--- src/rtl/fetch_pkg.sv ---
// Shared types and constants for the s1_fetch instruction queue.
package fetch_pkg;

    localparam int ILEN = 32;
    localparam logic [ILEN-1:0] NOP_INSTR = 32'h0000_0013;

    typedef struct packed {
        logic [ILEN-1:0] pc;
        logic [ILEN-1:0] instr;
        logic            filled;
    } fq_entry_t;

endpackage

--- src/rtl/fetch_queue.sv ---
// In-order instruction fetch queue between the program counter and decode.
// Define FETCHQ_BYPASS_EN to forward a response straight to decode when it fills the head entry.
module fetch_queue
    import fetch_pkg::*;
#(
    parameter int              DEPTH     = 4,
    parameter int              MAX_OUTST = 4,
    parameter logic [ILEN-1:0] RST_INSTR = NOP_INSTR
) (
    input  logic            clk,
    input  logic            rst_n,
    input  logic            flush,
    input  logic [ILEN-1:0] pc_in,
    output logic            pc_inc,
    output logic            pc_stll,
    output logic            req_valid,
    input  logic            req_ready,
    output logic [ILEN-1:0] req_addr,
    input  logic            rsp_valid,
    input  logic [ILEN-1:0] rsp_data,
    output logic            dec_valid,
    input  logic            dec_ready,
    output logic [ILEN-1:0] dec_instr,
    output logic [ILEN-1:0] dec_pc
);

    localparam int AW = $clog2(DEPTH);
    localparam int PW = AW + 1;
    localparam int DW = $clog2(MAX_OUTST + 1);

    logic [PW-1:0]   alloc_ptr, fill_ptr, head_ptr;
    logic [PW-1:0]   used, unfilled;
    logic [DW-1:0]   drop_cnt, drop_flush;
    logic [31:0]     drop_sum;
    logic [DEPTH-1:0] filled;
    logic [ILEN-1:0] pc_mem    [DEPTH];
    logic [ILEN-1:0] instr_mem [DEPTH];
    logic [AW-1:0]   alloc_idx, fill_idx, head_idx;
    fq_entry_t       head_entry;

    logic full, outst_ok, req_fire;
    logic rsp_drop, rsp_fill, byp_hit, pop;

    assign used      = alloc_ptr - head_ptr;
    assign unfilled  = alloc_ptr - fill_ptr;
    assign alloc_idx = alloc_ptr[AW-1:0];
    assign fill_idx  = fill_ptr[AW-1:0];
    assign head_idx  = head_ptr[AW-1:0];

    // Stale responses still owed by memory count against the outstanding limit.
    assign full     = (used == PW'(DEPTH));
    assign outst_ok = (32'(unfilled) + 32'(drop_cnt)) < 32'(MAX_OUTST);

    assign req_valid = rst_n && !flush && !full && outst_ok;
    assign req_addr  = pc_in;
    assign req_fire  = req_valid && req_ready;
    assign pc_inc    = req_fire;
    assign pc_stll   = !rst_n || (!pc_inc && !flush);

    assign rsp_drop = rsp_valid && !flush && (drop_cnt != '0);
    assign rsp_fill = rsp_valid && !flush && (drop_cnt == '0) && (unfilled != '0);

`ifdef FETCHQ_BYPASS_EN
    assign byp_hit = rsp_fill && (fill_ptr == head_ptr) && (used != '0);
`else
    assign byp_hit = 1'b0;
`endif

    // NOTE: every always_comb output gets a default first so no path leaves it unassigned (no latch).
    always_comb begin
        head_entry.pc     = pc_mem[head_idx];
        head_entry.instr  = instr_mem[head_idx];
        head_entry.filled = filled[head_idx];
        if (byp_hit) begin
            head_entry.instr = rsp_data;
        end
    end

    assign dec_valid = rst_n && !flush && (used != '0) && (head_entry.filled || byp_hit);
    assign dec_instr = rst_n ? head_entry.instr : RST_INSTR;
    assign dec_pc    = rst_n ? head_entry.pc : '0;
    assign pop       = dec_valid && dec_ready;

    // On redirect every unfilled slot becomes a response to drop; a same-cycle response is already stale.
    always_comb begin
        drop_sum = 32'(drop_cnt) + 32'(unfilled);
        if (rsp_valid && (drop_sum != '0)) begin
            drop_sum = drop_sum - 32'd1;
        end
        drop_flush = DW'(drop_sum);
    end

    // NOTE: sequential state uses non-blocking assignments so every block sees pre-edge values.
    always_ff @(posedge clk) begin
        if (!rst_n) begin
            alloc_ptr <= '0;
            fill_ptr  <= '0;
            head_ptr  <= '0;
            drop_cnt  <= '0;
            filled    <= '0;
        end else if (flush) begin
            alloc_ptr <= '0;
            fill_ptr  <= '0;
            head_ptr  <= '0;
            drop_cnt  <= drop_flush;
            filled    <= '0;
        end else begin
            if (req_fire) begin
                alloc_ptr          <= alloc_ptr + PW'(1);
                filled[alloc_idx]  <= 1'b0;
            end
            if (rsp_drop) begin
                drop_cnt <= drop_cnt - DW'(1);
            end
            if (rsp_fill) begin
                fill_ptr          <= fill_ptr + PW'(1);
                filled[fill_idx]  <= 1'b1;
            end
            // A bypassed entry is popped in its fill cycle; this later clear wins over the set above.
            if (pop) begin
                head_ptr          <= head_ptr + PW'(1);
                filled[head_idx]  <= 1'b0;
            end
        end
    end

    // NOTE: payload storage is not reset; the filled bits and pointers alone decide what is valid.
    always_ff @(posedge clk) begin
        if (req_fire) begin
            pc_mem[alloc_idx] <= pc_in;
        end
        if (rsp_fill) begin
            instr_mem[fill_idx] <= rsp_data;
        end
    end

`ifndef SYNTHESIS
    rsp_without_request : assert property (@(posedge clk) disable iff (!rst_n)
        (rsp_valid && !flush) |-> ((drop_cnt != '0) || (unfilled != '0)));
`endif

endmodule

--- config.mk ---
export PLATFORM = ihp-sg13g2
export DESIGN_NAME = fetch_queue
export DESIGN_NICKNAME = d
export VERILOG_FILES = /design/src/rtl/fetch_pkg.sv /design/src/rtl/fetch_queue.sv
export SDC_FILE = /design/constraint.sdc
export NUM_CORES = 1
export LEC_CHECK = 0
export ABC_AREA = 0
export BUFFER_PORTS_ARGS = -buffer_cell sg13g2_buf_2
export CAP_MARGIN = 25
export CORE_ASPECT_RATIO = 0.5
export CORE_MARGIN = 22
export CORE_UTILIZATION = 40
export DETAILED_ROUTE_END_ITERATION = 6
export RECOVER_POWER = 25
export SLEW_MARGIN = 10
export SYNTH_ARGS = -nofsm -noshare
export SYNTH_HDL_FRONTEND = slang
export SYNTH_SLANG_ARGS = --single-unit
--- constraint.sdc ---
create_clock -name clk -period 2.8 [get_ports clk]
set_input_delay 0 -clock clk [delete_from_list [all_inputs] [get_ports clk]]
set_output_delay 0 -clock clk [all_outputs]
set_load 0.005 [all_outputs]
Word-level counts from Yosys, hierarchy flattened
Memories as Yosys holds them, arrays and structs flattened. A register that Yosys moved wholly into a read port is not among the register bits.
Index checks and enable logic that the tools add are counted.

cells by class
  equal/unequal tests = 1
  multiplexer cells = 28
  magnitude comparators = 7
  reduce and logical (&&, ||, !) cells = 28
  add/sub/neg operators = 8
  bitwise gates (word level) = 6

operators with widths
  operator                                                                      number
  32-bit two-way mux                                                            2
  32-bit nonzero test                                                           1
  4-bit two-way mux                                                             7
  1-bit logical AND                                                             16
  3-bit by 1-bit adder with 3-bit output, second input constant                 3
  2-bit by 3-bit less-than comparator with 1-bit output, second input constant  3
  3-bit two-way mux                                                             3
  3-bit nonzero test                                                            3
  4-bit AND                                                                     2
  1-bit two-way mux                                                             8
  2-bit two-way mux                                                             4
  4-bit inverter                                                                2
  1-bit demux with 2-bit select                                                 3
  2-bit by 1-bit >= comparator with 1-bit output, second input constant         3
  3-bit by 1-bit subtractor with 3-bit output, second input constant            2
  3-bit subtractor                                                              2
  3-bit by 3-bit adder with 4-bit output                                        1
  1-bit zero test                                                               4
  4-bit by 3-bit less-than comparator with 1-bit output, second input constant  1
  4-bit OR                                                                      1
  3-bit == test, second input constant                                          1
  3-bit zero test                                                               1
  1-bit binary-select mux with 2-bit select                                     1
  2-bit nonzero test                                                            1
  3 further kinds                                                               3

word-level totals
  memories kept = 2
  bits of input ports = 70
  RAM bits = 256
  output and inout port bits = 100
  flip-flop bits (word level) = 16

memory list
  name       depth  bits a word  read ports  clocked after memory_dff  write ports  line               RTL
  instr_mem  4      32           1           1                         1            fetch_queue.sv:37  logic [ILEN-1:0] instr_mem [DEPTH];
  pc_mem     4      32           1           1                         1            fetch_queue.sv:36  logic [ILEN-1:0] pc_mem [DEPTH];

Longest topological paths before layout
Gate-level depths: netlist (run 1).

  word-level depth = 15
  mapped depth = 12
  mapped depth without buffers = 7

Worst setup path before layout (run 1)
OpenSTA, ideal clock, no wires.

  path kind = register -> register
  start = register alloc_ptr[1]
  end = memory pc_mem[0][10]
  arrival time = 1.556 ns
  required time = 2.678 ns
  cell stages (with the launch flop) = 13
  library setup time = 0.122 ns
  clock period less this slack = 1.678 ns
  setup slack = 1.122 ns
  cells stage by stage = dfrbpq_1 -> buf_16 -> xor2_1 -> or3_1 -> nand4_1 -> buf_4 -> nor3_2 -> and3_2 -> buf_8 -> and3_1 -> buf_8 -> buf_8 -> mux2_1

between the ends
  word-level cells in the longest chain between the ends = 8

RTL lines
  what                                                                                            line                RTL
  from (decl)                                                                                     fetch_queue.sv:31   logic [PW-1:0] alloc_ptr, fill_ptr, head_ptr;
  from (signal assigned)                                                                          fetch_queue.sv:109  alloc_ptr <= alloc_ptr + PW'(1);
  parallel branches: the longest is 4 deep, another holds 3-bit by 3-bit adder with 4-bit output  n/a
  1-bit logical AND (*)                                                                           fetch_queue.sv:54   assign req_valid = rst_n && !flush && !full && outst_ok;
  1-bit logical AND (*)                                                                           fetch_queue.sv:56   assign req_fire = req_valid && req_ready;
  named net pc_inc                                                                                fetch_queue.sv:14   output logic pc_inc,
  1-bit two-way mux (*)                                                                           fetch_queue.sv:129  if (req_fire) begin
  1-bit two-way mux (implied by the code) (*)                                                     fetch_queue.sv:130  pc_mem[alloc_idx] <= pc_in;
  to (decl)                                                                                       fetch_queue.sv:36

Mark *: on every way through the listed nets, which the timed path passes.

Worst setup path in the final report (run 1)
  start = register alloc_ptr[1]
  end = memory pc_mem[1][23]

between the ends
  word-level cells in the longest chain between the ends = 8

RTL lines
  what
  parallel branches: the longest is 8 deep, another holds 3-bit by 3-bit adder with 4-bit output

Parallel ways; which one is timed is not known.

==> results.yml, run 1 <==
outcome:
  status: "complete, no violations"
synth:
  yosysTopAreaCellShare_pct: 57.1
  yosysTopAreaCell: "dfrbpq_1"
  synth_common_cells: "274 x dfrbpq_1, 256 x mux2_1, 70 x buf_1"
  syn_area_per_cell_um2: 26.5
  yosysWarnings: 1
  synth.most_common_cell: "dfrbpq_1"
  ys_seq_area_share_pct: 57.1
  ys_seq_elements: 274
  synth_top_flop_cell: "dfrbpq_1"
  synth_area_mm2: 0.0235
  synth_area_leaders: "dfrbpq_1 57%, mux2_1 20%, mux4_1 11%"
  syn-instance-count: 888
  yosysUniqueCellTypes: 35
timing:
  timing.hold.ws_ps: 74.9
  finalHoldViolCount: 0
  finalSetupViolCount: 0
  skew_ps: 6.71
  timing.final.crit_share_pct: 84.1
  slew-limit-headroom_pct: 78.2
  fmax_ghz: 0.425
  drv_fanout: 0
  worst_slew_pin_slew_ps: 547
  grt_setup_unrepaired: "no"
  fin_tns_setup_ps: 0
  layout_min_cycle_time_ps: 2350
  slew_viol_final: 0
placement:
  place_inst: 1307
  portBuffers: 169
  hpwlAfterDp_um: 32100
  place_congestion: 0.464
  postPlaceCellArea_mm2: 0.0265
grt:
  antenna_found_initial: 0
  grt_pass1_vias: 8784
  grt-ovfl-total: 0
  grt_use_total_pct: 6.69
  grt_max_degree: 9
  grt_pass1_wl_um: 65000
floorplanning:
  initial_core_util_pct: 40.3
  core_mm2: 0.0583
  die_h_um: 215
  die_w_um: 387
  ios: 170
  num_tap_cells: 0
  dieArea_mm2: 0.0833
  num_rows: 45
route:
  ant_nets: 0
  drt_iter0_markers: 216
  drc: 0
  wl_um: 42700
  wire_per_inst_um: 30.0
  routed_via_density: 5.48
  vias: 7804
  drt-pass1-iter-count: 4
clock_tree:
  cts_resized: 0
  worstSkewPairLatency_ps: 260
  cts.sinks: 274
  htree_levels: 3
  clk_pin_slew_ps: 20
  root_buffer: "buf_16"
  clockBufferDepth: 3
  cts_tree: "built"
  cts_inserted_buffers: 44
min_path:
  hp-class: "input pin to flip-flop"
job:
  drv_cap: 0
cells_and_area:
  drive_above_1_share_pct: 11.5
  nets: 1490
  multi_input_area_mm2: 0.00891
  final_cell_count_no_fill: 1424
  syn2layout_area_growth_pct: 26.4
  regArea_mm2: 0.0134
  fin_area_mm2: 0.0297
  antenna_cells: 0
  fillers: 3091
critical_path:
  critPathCaptureType: "flip-flop"
  crit_type: "flip-flop to flip-flop"
  critPathRequiredTime_ps: 2940
  cp.arrival_ps: 2500
  startpoint_type: "flip-flop"
  crit_fanout: 8
power:
  power.static_leakage_nw: 2000
  power.density_mw_per_mm2: 344
  ir_drop_mv: 3.75
[flip-flops by register name, summed over array words and instances, names as in the netlist, named ones only]
name	flops
head_ptr	3
fill_ptr	3
drop_cnt	3
alloc_ptr	3
instr_mem	128
pc_mem	128
filled	4
[metal layers]
metal	vias to the layer above	routed length (um)	GRT usage (%)	share of wire, %
Metal1	4258	-	-	-
Metal2	3498	25400	17.6	60
Metal3	48	16900	9.92	40
Metal4	0	291	0.104	0.68
Metal5	-	0	0	0
[placed cells by master, fill, tap and decap left out, types with 5 or more instances in the layout]
cell / synthesis / layout
buf_2: 9 / 112
xnor2_1: 9 / 9
nand3_1: 6 / 6
xor2_1: 8 / 8
tiehi: 1 / 274
buf_1: 70 / 133
nor4_1: 5 / 5
nor3_1: 7 / 8
or2_1: 5 / 5
nand2b_1: 10 / 10
nand2_1: 6 / 6
o21ai_1: 7 / 7
inv_1: 11 / 11
nor2_1: 18 / 18
dlygate4sd3_1: 0 / 67
and2_1: 64 / 64
a21oi_1: 14 / 14
buf_16: 4 / 50
dfrbpq_1: 274 / 274
mux4_1: 65 / 65
mux2_1: 256 / 256
[layout make-up]
class	count	share of cell area, %
inverter	11	0.201
clock buffer	50	7.63
timing repair buffer	312	10.3
tie	274	6.69
multi-input combinational	503	30.0
sequential	274	45.2
[cells by family after synthesis]
family / after synthesis / synth area share (%)
other: 1 / 0.0309
multiplexers: 321 / 30.3
flip-flops: 274 / 57.1
XOR/XNOR: 17 / 1.05
buffers and inverters: 110 / 4.95
AO/OA/AOI/OAI: 27 / 1.15
AND/OR/NAND/NOR: 138 / 5.43
[path summary, 6_finish.rpt]
path,from,to,slack (ps),depth (start not counted)
max,alloc_ptr[1]$_SDFFE_PP0P_,pc_mem[1][23]$_DFFE_PP_,450,8
min,dec_ready,head_ptr[0]$_SDFFE_PP0P_,70,4
max reg2reg,alloc_ptr[1]$_SDFFE_PP0P_,pc_mem[1][23]$_DFFE_PP_,450,8
min reg2reg,filled[2]$_SDFF_PP0_,filled[2]$_SDFF_PP0_,310,2
[timing repair]
action / 4_1_cts / 5_1_grt
endpoints found under the hold margin: 258 / 0
hold buffers: 67 / 0
setup buffers: 0 / 0
[worst max-delay path: stages, from the launching register on]
cell and delay [ps]:
dfrbpq_1 270, xor2_1 270, or3_1 150, nand4_1 240, nor3_1 190, and3_2 240
nand3_1 440, buf_2 270, mux2_1 160
[through the flow]
stage	worst slack (ps)	total power [mW]	util (%)
2_1_floorplan	1120	6.19	-
3_3_place_gp	539	6.44	45.4
3_5_place_dp	495	6.46	45.4
4_1_cts	438	10.3	51.2
5_1_grt	199	10.5	51.0
6_report	445	10.2	51.0
[power by group]
part	switching, mW	internal (mW)
registers	0.0923	5.65
clock network	1.19	2.59
logic	0.258	0.447
No activity file was read; power rests on OpenSTA's default activity.
==> run 2, diff against run 1 <==
==> constraint.sdc (replaced) <==
create_clock -name clk -period 2.2 [get_ports clk]
set_input_delay 0 -clock clk [delete_from_list [all_inputs] [get_ports clk]]
set_output_delay 0 -clock clk [all_outputs]
set_load 0.005 [all_outputs]
==> run 2 against run 1 <==
Worst hold slack better by 3.9 ps. Clock-buffer cell count stayed put. Clock skew shrank 0.96 ps. Critical path depth rose by 2. Cell area up 0.14%. Critical path type unchanged. Largest power group unchanged.
==> results.yml, run 2 (synthesis results as in run 1) <==
outcome:
  status: "complete, no violations"
floorplanning:
  num_tap_cells: 0
  ios: 170
  core_mm2: 0.0583
  die_h_um: 215
  die_w_um: 387
  dieArea_mm2: 0.0833
  num_rows: 45
  initial_core_util_pct: 40.3
route:
  drt-pass1-iter-count: 4
  drt_iter0_markers: 211
  routed_via_density: 5.48
  drc: 0
  wire_per_inst_um: 29.5
  vias: 7841
  ant_nets: 0
  wl_um: 42200
critical_path:
  crit_top_cell: "buf_1"
  cp.arrival_ps: 2140
  startpoint_type: "flip-flop"
  crit_fanout: 8
  critPathCaptureType: "flip-flop"
  max_stage_delay_ps: 270
  cp_cell_sequence: "xor2_1 -> buf_1 -> nand3_1 -> nand4_1 -> nor3_2 -> and3_2 -> and3_1 -> buf_4 -> buf_1 -> mux2_1"
  crit_type: "flip-flop to flip-flop"
  critPathRequiredTime_ps: 2340
  crit_slowest_cell: "dfrbpq_1"
power:
  power.density_mw_per_mm2: 437
  p_switching_mw: 1.96
  intPower_mw: 11.1
  combPwrFrac_pct: 6.8
  swShare_pct: 15.0
  power.static_leakage_nw: 1990
  ir_drop_mv: 6.35
  seqPwrFrac_pct: 56.2
  clock_power_share_pct: 37.0
clock_tree:
  cts_tree: "built"
  cts_inserted_buffers: 44
  htree_levels: 3
  cts.sinks: 274
  cts_resized: 0
  clockBufferDepth: 3
  worstSkewPairLatency_ps: 260
  root_buffer: "buf_16"
  clk_pin_slew_ps: 20
grt:
  grt_use_total_pct: 6.54
  grt_pass1_vias: 8848
  grt-ovfl-total: 0
  grt_pass1_wl_um: 63900
  antenna_found_initial: 0
  grt_max_degree: 9
timing:
  timing.final.crit_share_pct: 90.9
  slew-limit-headroom_pct: 73.9
  slew_viol_final: 0
  worst_slew_pin_slew_ps: 654
  layout_min_cycle_time_ps: 2000
  grt_setup_unrepaired: "no"
  fin_tns_setup_ps: 0
  fmax_ghz: 0.500
  skew_ps: 5.75
  drv_fanout: 0
  finalSetupViolCount: 0
  setup_slack_ps: 201
  finalHoldViolCount: 0
placement:
  portBuffers: 169
  place_ws_ps: 167
  place_congestion: 0.465
  hpwlAfterDp_um: 31500
cells_and_area:
  reg_top3: "instr_mem x128, pc_mem x128, filled x4"
  drive_above_1_share_pct: 11.5
  layout_common_cells: "274 x dfrbpq_1, 274 x tiehi, 256 x mux2_1, 143 x buf_1, 109 x buf_2"
  antenna_cells: 0
  nets: 1496
  syn2layout_area_growth_pct: 26.6
min_path:
  hp-class: "input pin to flip-flop"
job:
  drv_cap: 0
## run 2: final timing paths
| check | startpoint | endpoint | slack [ps] | cells after the start |
|---|---|---|---|---|
| min | dec_ready | head_ptr[0]$_SDFFE_PP0P_ | 80 | 4 |
| min reg2reg | filled[2]$_SDFF_PP0_ | filled[2]$_SDFF_PP0_ | 310 | 2 |
| max | alloc_ptr[1]$_SDFFE_PP0P_ | pc_mem[0][24]$_DFFE_PP_ | 200 | 10 |
| max reg2reg | alloc_ptr[1]$_SDFFE_PP0P_ | pc_mem[0][24]$_DFFE_PP_ | 200 | 10 |
## run 2: area by class of cell
type | count | area, um^2
multi-input combinational | 503 | 8920
clock buffer | 50 | 2270
tie | 274 | 1990
sequential | 274 | 13400
inverter | 11 | 59.9
fill | 3130 | 28500
timing repair buffer | 318 | 3110
## run 2: metrics by stage
| step | cells | hold WS, ps | area [um^2] | total power [mW] | util [%] |
|---|---|---|---|---|---|
| after floorplan | 1161 | 53.5 | 25500 | 7.88 | - |
| after CTS | 1429 | 35.9 | 29900 | 13.1 | 51.3 |
| after global placement | 1315 | 161 | 26600 | 8.19 | 45.6 |
| final | 1430 | 78.8 | 29800 | 13.0 | 51.1 |
| after global routing | 1430 | 56.4 | 29800 | 13.4 | 51.1 |
| after detailed placement | 1315 | 161 | 26600 | 8.21 | 45.6 |
## run 2: metal layers
metal   vias up  track usage [%]  wire, um
Metal5        -                0         0
Metal1     4262                -         -
Metal4        0                0       178
Metal2     3549             17.4     25500
Metal3       30             9.67     16400
## run 2: power groups by stage
stage / Sequential, mW / Clock [mW] / Combinational, mW
2_1_floorplan: 7.31 / 0 / 0.572
3_3_place_gp: 7.36 / 0 / 0.839
3_5_place_dp: 7.36 / 0 / 0.846
4_1_cts: 7.31 / 4.89 / 0.922
5_1_grt: 7.33 / 5.07 / 0.979
6_report: 7.31 / 4.82 / 0.886
## run 2: worst max-delay path, delay by kind of cell, from the launching register on
kind	cells	cell delay, ps
and+or+nand+nor	5	820
buffers and inverters	3	440
DFF	1	270
xor gates and xnor gates	1	170
muxes	1	160
## run 2: what timing repair did
item                       CTS  global route
hold buffers                64             0
setup endpoints to repair    0             2
setup buffers                0             1
hold endpoints to repair   256             0
==> run 3, diff against run 2 <==
--- a/config.mk
+++ b/config.mk
@@ -7,10 +7,10 @@
 export LEC_CHECK = 0
 export ABC_AREA = 0
 export BUFFER_PORTS_ARGS = -buffer_cell sg13g2_buf_2
-export CAP_MARGIN = 25
+export CAP_MARGIN = 0
 export CORE_ASPECT_RATIO = 0.5
 export CORE_MARGIN = 22
-export CORE_UTILIZATION = 40
+export CORE_UTILIZATION = 35
 export DETAILED_ROUTE_END_ITERATION = 6
 export RECOVER_POWER = 25
 export SLEW_MARGIN = 10
==> run 3 against run 2 <==
Flip-flop and latch count did not move. Clock skew rose by 0.96 ps. Wire length rose by 4.6%. Maximum frequency fell by 1.2%. Non-clock buffer count rose by 2. Sequential share of layout area fell by 0.085 points. Worst hold slack got worse by 14 ps. First-iteration DRC count rose by 24%. Global-route usage fell by 0.49 points. Clock power barely moved. Die area rose by 12%. Critical endpoint is now pc_mem[0][9]$_DFFE_PP_.
==> results.yml, run 3 (synthesis results as in run 1) <==
outcome:
  status: "complete, no violations"
cells_and_area:
  fin_area_mm2: 0.0298
  syn2layout_area_growth_pct: 26.9
  fillers: 3721
  layout_common_cells: "274 x dfrbpq_1, 274 x tiehi, 256 x mux2_1, 141 x buf_1, 110 x buf_2"
  final_cell_count_no_fill: 1432
  reg_top3: "instr_mem x128, pc_mem x128, filled x4"
  nets: 1498
  drive_above_1_share_pct: 11.7
  postLayoutCoreUtil_pct: 44.9
  antenna_cells: 0
critical_path:
  critPathTopFamily: "simple AND/OR/NAND/NOR gates"
  cp_cell_sequence: "xor2_1 -> or3_1 -> nand4_1 -> nor3_2 -> and3_1 -> and3_1 -> buf_2 -> buf_8 -> mux2_1"
  critPathCapture: "pc_mem[0][9]$_DFFE_PP_"
  critPathCaptureType: "flip-flop"
  crit_type: "flip-flop to flip-flop"
  max_stage_delay_ps: 280
  regToRegSetupSlack_ps: 180
  critPathRequiredTime_ps: 2340
  cp.arrival_ps: 2160
  crit_fanout: 8
  crit_top_cell: "and3_1"
  crit_slowest_cell: "dfrbpq_1"
  crit_buf_inv: 2
  r2r-start: "alloc_ptr[1]$_SDFFE_PP0P_"
  startpoint_type: "flip-flop"
  r2r_end: "pc_mem[0][9]$_DFFE_PP_"
  r2r_cells: 9
  startpoint: "alloc_ptr[1]$_SDFFE_PP0P_"
  crit_cells: 9
placement:
  postPlaceCellArea_mm2: 0.0267
  place_ws_ps: 142
  hpwlAfterDp_um: 33400
  portBuffers: 169
  place_congestion: 0.474
  place_inst: 1316
timing:
  slew-limit-headroom_pct: 82.4
  timing.final.crit_share_pct: 91.9
  fmax_ghz: 0.494
  fin_tns_setup_ps: 0
  skew_ps: 6.71
  grt_setup_unrepaired: "no"
  finalSetupViolCount: 0
  drv_fanout: 0
  finalHoldViolCount: 0
  slew_viol_final: 0
  worst_slew_pin_slew_ps: 441
  timing.hold.ws_ps: 65.3
  setup_slack_ps: 177
  layout_min_cycle_time_ps: 2020
grt:
  grt_pass1_vias: 9066
  grt_pass1_wl_um: 66800
  antenna_found_initial: 0
  grt_use_total_pct: 6.04
  grt_max_degree: 9
  grt-ovfl-total: 0
clock_tree:
  root_buffer: "buf_16"
  clk_pin_slew_ps: 20
  cts.sinks: 274
  cts_inserted_buffers: 44
  htree_levels: 3
  clockBufferDepth: 3
  worstSkewPairLatency_ps: 260
  cts_tree: "built"
power:
  power.static_leakage_nw: 2510
  finalPower_mw: 13.0
  ir_drop_mv: 8.04
  power.density_mw_per_mm2: 437
route:
  ant_nets: 0
  drt_iter0_markers: 261
  drt-pass1-iter-count: 4
  drc: 0
  wl_um: 44100
  wire_per_inst_um: 30.8
  vias: 7940
  routed_via_density: 5.54
floorplanning:
  dieArea_mm2: 0.0933
  ios: 170
  num_tap_cells: 0
  core_mm2: 0.0665
  die_w_um: 411
  initial_core_util_pct: 35.4
  num_rows: 48
  die_h_um: 227
job:
  drv_cap: 0
min_path:
  hp-class: "input pin to flip-flop"
-- run 3: cell type report --
type	count	area (um^2)	share of cell area (%)
clock buffers	50	2270	7.61
inverters	11	59.9	0.201
multi-input cells	503	8920	29.9
flip-flops and latches	274	13400	45.0
tie cells	274	1990	6.67
repair buffers	320	3170	10.6
-- run 3: worst min-delay path, stage by stage --
cell      delay [ps]
buf_2             70
inv_1             80
a21oi_1           60
a221oi_1          70
-- run 3: metal layers --
metal	vias to the layer above	wire length, um	global-route usage [%]
Metal1	4268	-	-
Metal4	2	634	0.0642
Metal3	79	16300	8.52
Metal2	3591	27100	16.5
Metal5	-	7	0
-- run 3: what timing repair did --
action | CTS | global route
hold buffers | 64 | 0
endpoints found under the hold margin | 256 | 0
setup buffers | 0 | 2
endpoints found under the setup margin | 0 | 4
resized for setup | 0 | 0
-- run 3: worst min path at each step --
stage | from | endpoint | slack [ps] | depth (start not counted)
after floorplan | pc_in[0] | req_addr[0] | 50 | 1
after CTS | dec_ready | head_ptr[0]$_SDFFE_PP0P_ | 30 | 4
after global placement | pc_in[17] | req_addr[17] | 160 | 2
final | flush | drop_cnt[0]$_SDFFE_PN0P_ | 70 | 4
after detailed placement | pc_in[17] | req_addr[17] | 160 | 2
after global routing | dec_ready | head_ptr[0]$_SDFFE_PP0P_ | 50 | 4
-- run 3: power by group --
group | total [mW] | switching (mW) | internal [mW]
sequential | 7.31 | 0.119 | 7.19
combinational | 0.891 | 0.325 | 0.566
clock | 4.84 | 1.54 | 3.30
